File: config.mk
export PLATFORM = asap7
export DESIGN_NAME = hart_sched
export DESIGN_NICKNAME = d
export VERILOG_FILES = /design/src/rtl/hart_pkg.sv /design/src/rtl/rr_pick.sv /design/src/rtl/hart_sched.sv
export SDC_FILE = /design/constraint.sdc
export NUM_CORES = 1
export LEC_CHECK = 0
export ABC_AREA = 1
export BUFFER_PORTS_ARGS = -buffer_cell BUFx2_ASAP7_75t_R
export CAP_MARGIN = 30
export CORE_MARGIN = 2
export CORE_UTILIZATION = 35
export CORNER = WC
export CTS_BUF_LIST = BUFx8_ASAP7_75t_R
export DETAILED_ROUTE_END_ITERATION = 10
export PLACE_DENSITY = 0.58
export SLEW_MARGIN = 20
export SYNTH_ARGS = -nofsm -noshare
export SYNTH_HDL_FRONTEND = slang
export SYNTH_SLANG_ARGS = --single-unit
File: constraint.sdc
# times in ps, capacitances in fF
create_clock -name clk -period 1440 [get_ports clk]
set_input_delay 0 -clock clk [delete_from_list [all_inputs] [get_ports clk]]
set_output_delay 0 -clock clk [all_outputs]
set_load 5 [all_outputs]
File: src/rtl/hart_pkg.sv
// Shared defaults and types for the barrel-style hart scheduler.
package hart_pkg;

  localparam int unsigned NUM_HART_DEF   = 4;
  localparam int unsigned PIPE_DEPTH_DEF = 4;

  typedef logic [NUM_HART_DEF-1:0] hart_sel_t;

  // Index width that stays legal (>=1) for a single-entry range.
  function automatic int unsigned idx_width(input int unsigned n);
    return (n > 1) ? $clog2(n) : 1;
  endfunction

endpackage

File: src/rtl/rr_pick.sv
// Combinational round-robin picker: first set request after the last pointer, wrapping.
module rr_pick
  import hart_pkg::*;
#(
  parameter int unsigned N  = NUM_HART_DEF,
  parameter int unsigned IW = idx_width(N)
) (
  input  logic [N-1:0]  req,
  input  logic [IW-1:0] last,
  output logic [N-1:0]  grant,
  output logic [IW-1:0] grant_idx,
  output logic          any
);

  int unsigned cand;

  always_comb begin
    grant     = '0;
    grant_idx = '0;
    any       = 1'b0;
    cand      = 0;
    // Scan last+1 .. last+N so the previous winner has lowest priority.
    for (int unsigned i = 1; i <= N; i++) begin
      cand = (32'(last) + i) % N;
      if (!any && req[IW'(cand)]) begin
        grant[IW'(cand)] = 1'b1;
        grant_idx        = IW'(cand);
        any              = 1'b1;
      end
    end
  end

endmodule

File: src/rtl/hart_sched.sv
// Fine-grained multithreading scheduler: one instruction per hart in flight,
// round-robin issue into a PIPE_DEPTH-stage tag pipeline with per-hart flush.
module hart_sched
  import hart_pkg::*;
#(
  parameter int unsigned NUM_HART   = NUM_HART_DEF,
  parameter int unsigned PIPE_DEPTH = PIPE_DEPTH_DEF
) (
  input  logic                clk,
  input  logic                rst,
  input  logic                advance,
  input  logic [NUM_HART-1:0] hart_en,
  input  logic [NUM_HART-1:0] hart_stall,
  input  logic                flush,
  input  logic [NUM_HART-1:0] flush_hart_sel,
  output logic [NUM_HART-1:0] pc_rd_hart_sel,
  output logic [NUM_HART-1:0] rd_hart_sel,
  output logic [NUM_HART-1:0] wr_hart_sel,
  output logic                wb_valid,
  output logic [NUM_HART-1:0] inflight
);

  localparam int unsigned IW   = idx_width(NUM_HART);
  localparam int unsigned SW   = idx_width(PIPE_DEPTH);
  localparam int unsigned LAST = PIPE_DEPTH - 1;

  // Stage tags; sel is kept all-zero whenever valid is 0 so outputs are plain flops.
  logic [PIPE_DEPTH-1:0]               stg_valid, nxt_valid;
  logic [PIPE_DEPTH-1:0][NUM_HART-1:0] stg_sel,   nxt_sel;
  logic [NUM_HART-1:0]                 inflight_q, nxt_inflight;
  logic [IW-1:0]                       last_issued, nxt_last;

  logic [NUM_HART-1:0] eligible;
  logic [NUM_HART-1:0] grant;
  logic [IW-1:0]       grant_idx;
  logic                grant_any;

  // A hart being flushed this cycle must not be reissued on the same edge.
  assign eligible = hart_en & ~hart_stall & ~inflight_q
                  & ~({NUM_HART{flush}} & flush_hart_sel);

  rr_pick #(
    .N  (NUM_HART),
    .IW (IW)
  ) u_rr_pick (
    .req       (eligible),
    .last      (last_issued),
    .grant     (grant),
    .grant_idx (grant_idx),
    .any       (grant_any)
  );

  always_comb begin
    nxt_valid    = stg_valid;
    nxt_sel      = stg_sel;
    nxt_inflight = inflight_q;
    nxt_last     = last_issued;

    if (advance) begin
      if (stg_valid[LAST]) begin
        nxt_inflight = nxt_inflight & ~stg_sel[LAST];
      end
      nxt_valid = {stg_valid[PIPE_DEPTH-2:0], grant_any};
      nxt_sel   = {stg_sel[PIPE_DEPTH-2:0], grant};
      if (grant_any) begin
        nxt_inflight = nxt_inflight | grant;
        nxt_last     = grant_idx;
      end
    end

    // Kill is applied to post-shift positions.
    if (flush) begin
      for (int unsigned k = 0; k < PIPE_DEPTH; k++) begin
        if ((nxt_sel[SW'(k)] & flush_hart_sel) != '0) begin
          nxt_valid[SW'(k)] = 1'b0;
          nxt_sel[SW'(k)]   = '0;
        end
      end
      nxt_inflight = nxt_inflight & ~flush_hart_sel;
    end
  end

  always_ff @(posedge clk) begin
    if (rst) begin
      stg_valid   <= '0;
      stg_sel     <= '0;
      inflight_q  <= '0;
      last_issued <= IW'(NUM_HART - 1);
    end else begin
      stg_valid   <= nxt_valid;
      stg_sel     <= nxt_sel;
      inflight_q  <= nxt_inflight;
      last_issued <= nxt_last;
    end
  end

  assign pc_rd_hart_sel = stg_sel[0];
  assign rd_hart_sel    = stg_sel[1];
  assign wr_hart_sel    = stg_sel[LAST];
  assign wb_valid       = stg_valid[LAST];
  assign inflight       = inflight_q;

endmodule

==> results.cfg, run 1 <==
[logic_synthesis]
synth_compound_area_share_pct = 28.9
synthAdderAreaFrac_pct = 0
synth_top_area_share_pct = 24.1
synth-simple-area-share_pct = 31.8
synth_warnings = 1
postSynthAreaPerCell_um2 = 0.113
netlist_top_cells_area = DFFHQNx1, NOR2x1, AOI21x1
synth.top_cells.by_count = NOR2x1, INVx1, AOI21x1
syn_inst = 279
synth_nets = 295
synth-seq-cells = 26
seq_area_frac_synth_pct = 24.1
synth_xor_area_share_pct = 0
synth.distinct_cells = 30
ys.flop_type = DFFHQNx1
yosysMostFrequentCell = NOR2x1
synth_top_area_cell = DFFHQNx1
async_reset_ff_share_pct = 0
syn_area_um2 = 31.4
synth_comb_area_leader = simple AND/OR/NAND/NOR gates

[floorplanning]
die_h_um = 13.5
num_rows = 34
core_area_um2 = 86.3
die_area_um2 = 182
ioPinCount = 33
initial_core_util_pct = 36.4
fp.dieW_um = 13.5

[timing]
rsz0062_at_grt = false
fin_crit_sh_pct = 40.5
finalSetupViolations = 0
fmax_mhz = 1710
layout_setup_ws_ps = 857
hold_slack_ps = 4.67
finalHoldViolCount = 0
skew_ps = 4.48
relSlewSlack_pct = 40.7
finalCriticalPeriod_ps = 583
drv_slew = 0
setup-tns-final_ps = 0
worstMarginPinSlew_ps = 190

[global_routing]
grt_pass1_vias = 2093
grt_max_degree = 32
grt_pass1_wl_mm = 1.04
grtUsageTotal_pct = 4.41
overflow = 0

[final_layout]
fillers = 462
drive_gt1_share_pct = 29.7
area_growth_pct = 10.3
multi_input_comb_area_um2 = 19.1
nNetsFinal = 317
stdcell_count = 368
n_antenna_cell = 0
final_cell_area_um2 = 34.7
seq_area_um2 = 7.58

[setup_path]
required_ps = 1486
cp-start-kind = flip-flop
worstPathArrival_ps = 629
path_max_fanout = 6
end_kind = flip-flop
r2r_slack_ps = 857
critPathKind = reg2reg

[pwr]
max-vdd-ir-drop_mv = 0.594
powerDensity_mw_per_mm2 = 2610
leakagePower_nw = 393

[placed_design]
postPlaceCellArea_um2 = 33.3
place_ws_ps = 815
port_buffers = 32
detailed_place_hpwl_um = 532
gp_congestion = 0.537
dp.cells = 355

[route]
vias = 2147
drc = 0
vias_per_cell = 5.83
drt_iter0_drc = 34
routed_wirelength_um = 648
drt-wirelength-per-cell_um = 1.76
final_antenna_net_count = 0
firstDrtPassIters = 3

[cts]
clk_pin_slew_ps = 29
cts_tree = done
cts_setup_buffers = 0
clk_latency_ps = 67
htreeDepth = 1
root_buffer = BUFx8
cts_max_path_buffers = 2
cts_made_buffers = 3
cts_num_sinks = 26

[status]
status = complete, no violations

[job]
drv_cap = 0

[min_path]
hp-class = in2reg
==> path summary, 6_finish.rpt <==
| kind | from | to | cells past startpoint |
|---|---|---|---|
| max | last_issued[0] | pc_rd_hart_sel[0] | 14 |
| min | flush_hart_sel[1] | inflight[1] | 3 |
| max reg2reg | last_issued[0] | pc_rd_hart_sel[0] | 14 |
| min reg2reg | stg_valid[0] | stg_valid[1] | 1 |
==> metal layers <==
layer,track usage [%],vias up,wire [µm]
M7,0,-,0
M1,-,920,-
M2,9.59,1134,268
M4,1.51,16,46
M5,1.23,0,18
M6,0,0,0
M3,9.05,77,314
==> layout make-up <==
cell class	count	area share, %
inverters	48	6.85
clock buffers	3	1.51
clock inverters	1	0.210
repair buffers	41	8.87
flip-flops and latches	26	21.9
multi-input cells	181	55.0
well taps	68	5.72
==> where the power goes <==
part / switching [mW] / internal (mW)
registers: 0.00325 / 0.0217
logic: 0.0342 / 0.0195
clock network: 0.00561 / 0.00581
==> cell usage in the layout (no fill, tap or decap), drive strengths merged, types with 2 or more instances in the layout <==
cell    count
NOR2       46
AOI211      2
INV        49
OA21        3
OR3         3
AND2       18
OAI21      20
BUF        44
DFFHQN     26
NAND3       3
AOI21      29
NAND2      14
AND3        8
AO21       23
NOR3        4
OA211       2
OR4         3
==> stage by stage <==
stage                     power [mW]  utilization (%)
final                         0.0904             40.2
after global routing          0.0944             40.2
after CTS                     0.0907             39.9
after detailed placement      0.0792             38.7
after global placement        0.0791             38.7
after floorplan               0.0760                -
==> kinds of logic (layout without fill, tap and decap cells) <==
kind of cell,Yosys count,after routing
buffers and inverters,72,93
AND/OR/NAND/NOR,99,99
AO/OA/AOI/OAI,82,82
flip-flops,26,26
==> sequential cells by signal, summed over array words and instances, names as in the netlist <==
register	count
inflight	4
pc_rd_hart_sel	4
rd_hart_sel	4
stg_sel	4
stg_valid	4
wr_hart_sel	4
last_issued	2
==> critical path: stages, from the launching register on <==
cell and delay, ps:
DFFHQNx1 107, BUFx4f 53, BUFx4f 40, AND2x4 41, NOR2x2 30, INVx3 25
OAI21x1 24, NAND2x2 26, NAND3x2 42, NOR3x1 31, OAI21x1 38, AOI21x1 25
NOR2x1 28, NAND2x2 28, AOI21x1 21
==> repair_timing <==
item / in CTS / in global routing
hold buffers: 7 / 0
gates resized for setup: 0 / 0
hold endpoints to repair: 3 / 0
(Power assumes the default switching activity.)
==> run 2: changes to the inputs <==
PLACE_DENSITY = 0.6   (was 0.58)
clock period = 530 ps   (was 1440 ps; I/O delays follow)
==> results.cfg, run 2 (synthesized netlist as in run 1, its figures left out) <==
[status]
status = finished with violations
violations = negative hold slack

[global_routing]
grt_max_degree = 18
grt_pass1_vias = 2030
grtUsageTotal_pct = 4.38
overflow = 0
grt_pass1_wl_mm = 1.03

[setup_path]
r2r_slack_ps = 26
r2r_cells = 13
reg2reg_to = stg_valid[0]
end_kind = flip-flop
critPathKind = reg2reg
worstPathArrival_ps = 553
path_max_fanout = 9
cp-start-kind = flip-flop
required_ps = 579
r2r-start = last_issued[0]

[timing]
setup-tns-final_ps = 0
skew_ps = 3.42
rsz0062_at_grt = false
finalCriticalPeriod_ps = 504
hold_slack_ps = -0.712
fin_crit_sh_pct = 95.2
finalSetupViolations = 0
fmax_mhz = 1980
drv_slew = 0
relSlewSlack_pct = 47.0
finalHoldViolCount = 1
worstMarginPinSlew_ps = 170

[pwr]
leakagePower_nw = 401
clkPwrFrac_pct = 12.7
p_comb_share_pct = 61.5
max-vdd-ir-drop_mv = 1.50
powerDensity_mw_per_mm2 = 7100
p_sw_mw = 0.118
switching_share_pct = 47.6
fin_total_pwr_mw = 0.249
seq_power_share_pct = 25.9
internal_power_mw = 0.130

[final_layout]
nNetsFinal = 321
final_cell_mix = BUFx2, NOR2x1, INVx1
n_antenna_cell = 0
stdcell_count = 372
area_growth_pct = 11.5
drive_gt1_share_pct = 30.6
mostFrequentLayoutCell = BUFx2

[cts]
root_buffer = BUFx8
cts_num_sinks = 26
cts_made_buffers = 3
clk_latency_ps = 68
cts_max_path_buffers = 2
htreeDepth = 1
cts.repair.resized = 0
clk_pin_slew_ps = 30
cts_tree = done

[route]
routed_wirelength_um = 633
drt_iter0_drc = 38
final_antenna_net_count = 0
drc = 0
firstDrtPassIters = 2
vias_per_cell = 5.92
drt-wirelength-per-cell_um = 1.70
vias = 2201

[floorplanning]
num_rows = 34
fp.dieW_um = 13.5
ioPinCount = 33
initial_core_util_pct = 36.4
die_area_um2 = 182
core_area_um2 = 86.3
die_h_um = 13.5

[job]
drv_cap = 0

[min_path]
min_path_cells = 4
hold_start = flush_hart_sel[2]
hold_path_end = inflight[2]
hp-class = in2reg

[placed_design]
detailed_place_hpwl_um = 527
dp.cells = 359
gp_congestion = 0.526
port_buffers = 32
-- run 2: repair_timing --
action,in CTS,in global routing
hold buffers,5,0
setup buffers,0,4
setup endpoints to repair,0,1
endpoints found under the hold margin,3,0
-- run 2: area by class of cell --
cell class	count	area (µm²)
Clock buffer	3	0.525
Clock inverter	1	0.0729
Fill cell	468	51.2
Inverter	48	2.38
Multi-Input combinational cell	181	19.1
Sequential cell	26	7.58
Tap cell	68	1.98
Timing Repair Buffer	45	3.43
-- run 2: metrics by stage --
stage / cell area (µm²) / util [%] / hold WS [ps] / setup slack (ps)
floorplan: 31.4 / - / 4.00 / 44.1
global placement: 33.8 / 39.2 / 36.9 / 25.8
detailed placement: 33.8 / 39.2 / 38.5 / 19.7
CTS: 34.7 / 40.3 / 1.31 / 20.2
global route: 35.0 / 40.6 / 2.73 / 2.06
finish: 35.0 / 40.6 / -0.712 / 25.6
-- run 2: critical path: stages, from the launching register on --
cell and delay [ps]:
DFFHQNx1 84, BUFx6f 43, AND2x4 42, NOR2x2 29, INVx3 24, OAI21x1 23, NAND2x2 26, NAND3x2 42
NOR3x1 32, OAI21x1 39, AOI21x1 23, NOR2x1 27, NAND2x2 27, AOI21x1 20
-- run 2: power groups by stage --
stage / logic (mW) / clock network (mW) / registers (mW)
finish: 0.153 / 0.0315 / 0.0643
global route: 0.161 / 0.0334 / 0.0650
CTS: 0.151 / 0.0318 / 0.0644
detailed placement: 0.150 / 0 / 0.0661
global placement: 0.150 / 0 / 0.0661
floorplan: 0.140 / 0 / 0.0661
-- run 2: worst max path at each step --
stage	depth (start not counted)	startpoint	endpoint	slack (ps)
final	13	last_issued[0]	stg_valid[0]	26
after global routing	14	last_issued[1]	pc_rd_hart_sel[0]	2
after CTS	13	last_issued[0]	pc_rd_hart_sel[2]	20
after detailed placement	13	last_issued[0]	pc_rd_hart_sel[2]	20
after global placement	14	last_issued[1]	pc_rd_hart_sel[0]	26
after floorplan	14	last_issued[0]	pc_rd_hart_sel[0]	44
-- run 2: layer usage --
layer | GRT usage, % | wire length (µm) | up-vias
M4 | 1.68 | 62 | 14
M7 | 0 | 0 | -
M6 | 0 | 0 | 0
M3 | 8.05 | 286 | 95
M5 | 1.19 | 16 | 0
M2 | 10.4 | 268 | 1164
M1 | - | - | 928
==> run 3: changes to the inputs <==
CTS_BUF_LIST = not set   (was BUFx8_ASAP7_75t_R)
==> results.cfg, run 3 (synthesized netlist as in run 1, its figures left out) <==
[placed_design]
gp_congestion = 0.526
detailed_place_hpwl_um = 527
port_buffers = 32

[pwr]
leakagePower_nw = 413
powerDensity_mw_per_mm2 = 6740
max-vdd-ir-drop_mv = 1.51
fin_total_pwr_mw = 0.241

[timing]
relSlewSlack_pct = 46.8
fmax_mhz = 1940
worstMarginPinSlew_ps = 170
skew_ps = 9.22
finalHoldViolCount = 0
drv_slew = 0
finalCriticalPeriod_ps = 515
fin_crit_sh_pct = 97.2
finalSetupViolations = 0

[global_routing]
overflow = 0
grtUsageTotal_pct = 4.52
grt_max_degree = 18
grt_pass1_vias = 2088
grt_pass1_wl_mm = 1.06

[route]
firstDrtPassIters = 2
vias = 2247
final_antenna_net_count = 0
drt_iter0_drc = 42
routed_wirelength_um = 654
drt-wirelength-per-cell_um = 1.69
vias_per_cell = 5.82
drc = 0

[final_layout]
post-route-util_pct = 41.5
area_growth_pct = 14.0
mostFrequentLayoutCell = BUFx2
n_antenna_cell = 0
drive_gt1_share_pct = 34.0
final_cell_mix = BUFx2, NOR2x1, INVx1
fillers = 466
nNetsFinal = 335

[cts]
clk_pin_slew_ps = 77
cts_num_sinks = 26
cts_made_buffers = 3
cts_tree = done
cts_max_path_buffers = 2
clk_latency_ps = 81
htreeDepth = 1
root_buffer = BUFx2

[floorplanning]
die_area_um2 = 182
die_h_um = 13.5
ioPinCount = 33
core_area_um2 = 86.3
fp.dieW_um = 13.5
num_rows = 34
initial_core_util_pct = 36.4

[setup_path]
r2r_cells = 13
worstPathArrival_ps = 577
path_max_fanout = 8
end_kind = flip-flop
critPathKind = reg2reg
cp-start-kind = flip-flop
required_ps = 592

[job]
drv_cap = 0

[status]
status = complete, no violations

[min_path]
hp-class = in2reg
min_path_cells = 4
[run 3: path summary, 6_finish.rpt]
path	endpoint	start	slack, ps
min	inflight[1]	flush_hart_sel[1]	5
max reg2reg	inflight[3]	last_issued[1]	15
min reg2reg	stg_valid[1]	stg_valid[0]	87
max	inflight[3]	last_issued[1]	15
[run 3: power by group]
part | internal [mW] | switching (mW) | total (mW)
combinational | 0.0581 | 0.0983 | 0.157
sequential | 0.0587 | 0.00533 | 0.0641
clock | 0.00534 | 0.0152 | 0.0206
[run 3: cell type report]
class	instances	area (µm²)	share of cell area (%)
flip-flops and latches	26	7.58	21.2
clock buffers	3	0.219	0.610
multi-input cells	181	19.1	53.4
well taps	68	1.98	5.53
inverters	48	2.38	6.63
clock inverters	1	0.0729	0.203
repair buffers	59	4.48	12.5
[run 3: per-layer routing]
metal	wire, µm	track usage [%]	vias up
M3	299	8.50	93
M6	0	0	0
M2	271	10.5	1185
M7	0	0	-
M4	63	1.68	13
M1	-	-	956
M5	19	1.32	0
[run 3: worst max-delay path, stage by stage (launching register included)]
cell	delay [ps]
DFFHQNx1	95
BUFx6f	39
AND2x4	43
NOR2x2	28
INVx3	25
OAI21x1	30
NAND2x2	34
NAND3x2	31
NOR3x1	26
OAI21x1	25
BUFx3	39
OAI21x1	11
AND3x1	40
BUFx2	27
[run 3: stage by stage]
| step | hold slack (ps) | setup TNS, ps | instance area, µm² | instances | worst slack [ps] |
|---|---|---|---|---|---|
| 3_5_place_dp | 38.5 | 0 | 33.8 | 359 | 19.7 |
| 5_1_grt | 1.72 | -0.129 | 35.8 | 386 | -0.129 |
| 4_1_cts | 0.227 | 0 | 35.2 | 378 | 11.1 |
| 6_report | 4.69 | 0 | 35.8 | 386 | 14.7 |
| 3_3_place_gp | 36.9 | 0 | 33.8 | 359 | 25.8 |
| 2_1_floorplan | 4.00 | 0 | 31.4 | 279 | 44.1 |
[run 3: what timing repair did]
item | in CTS | in global routing
setup buffers | 0 | 7
hold endpoints to repair | 11 | 2
setup endpoints to repair | 0 | 5
hold buffers | 15 | 1
gates resized for setup | 0 | 1
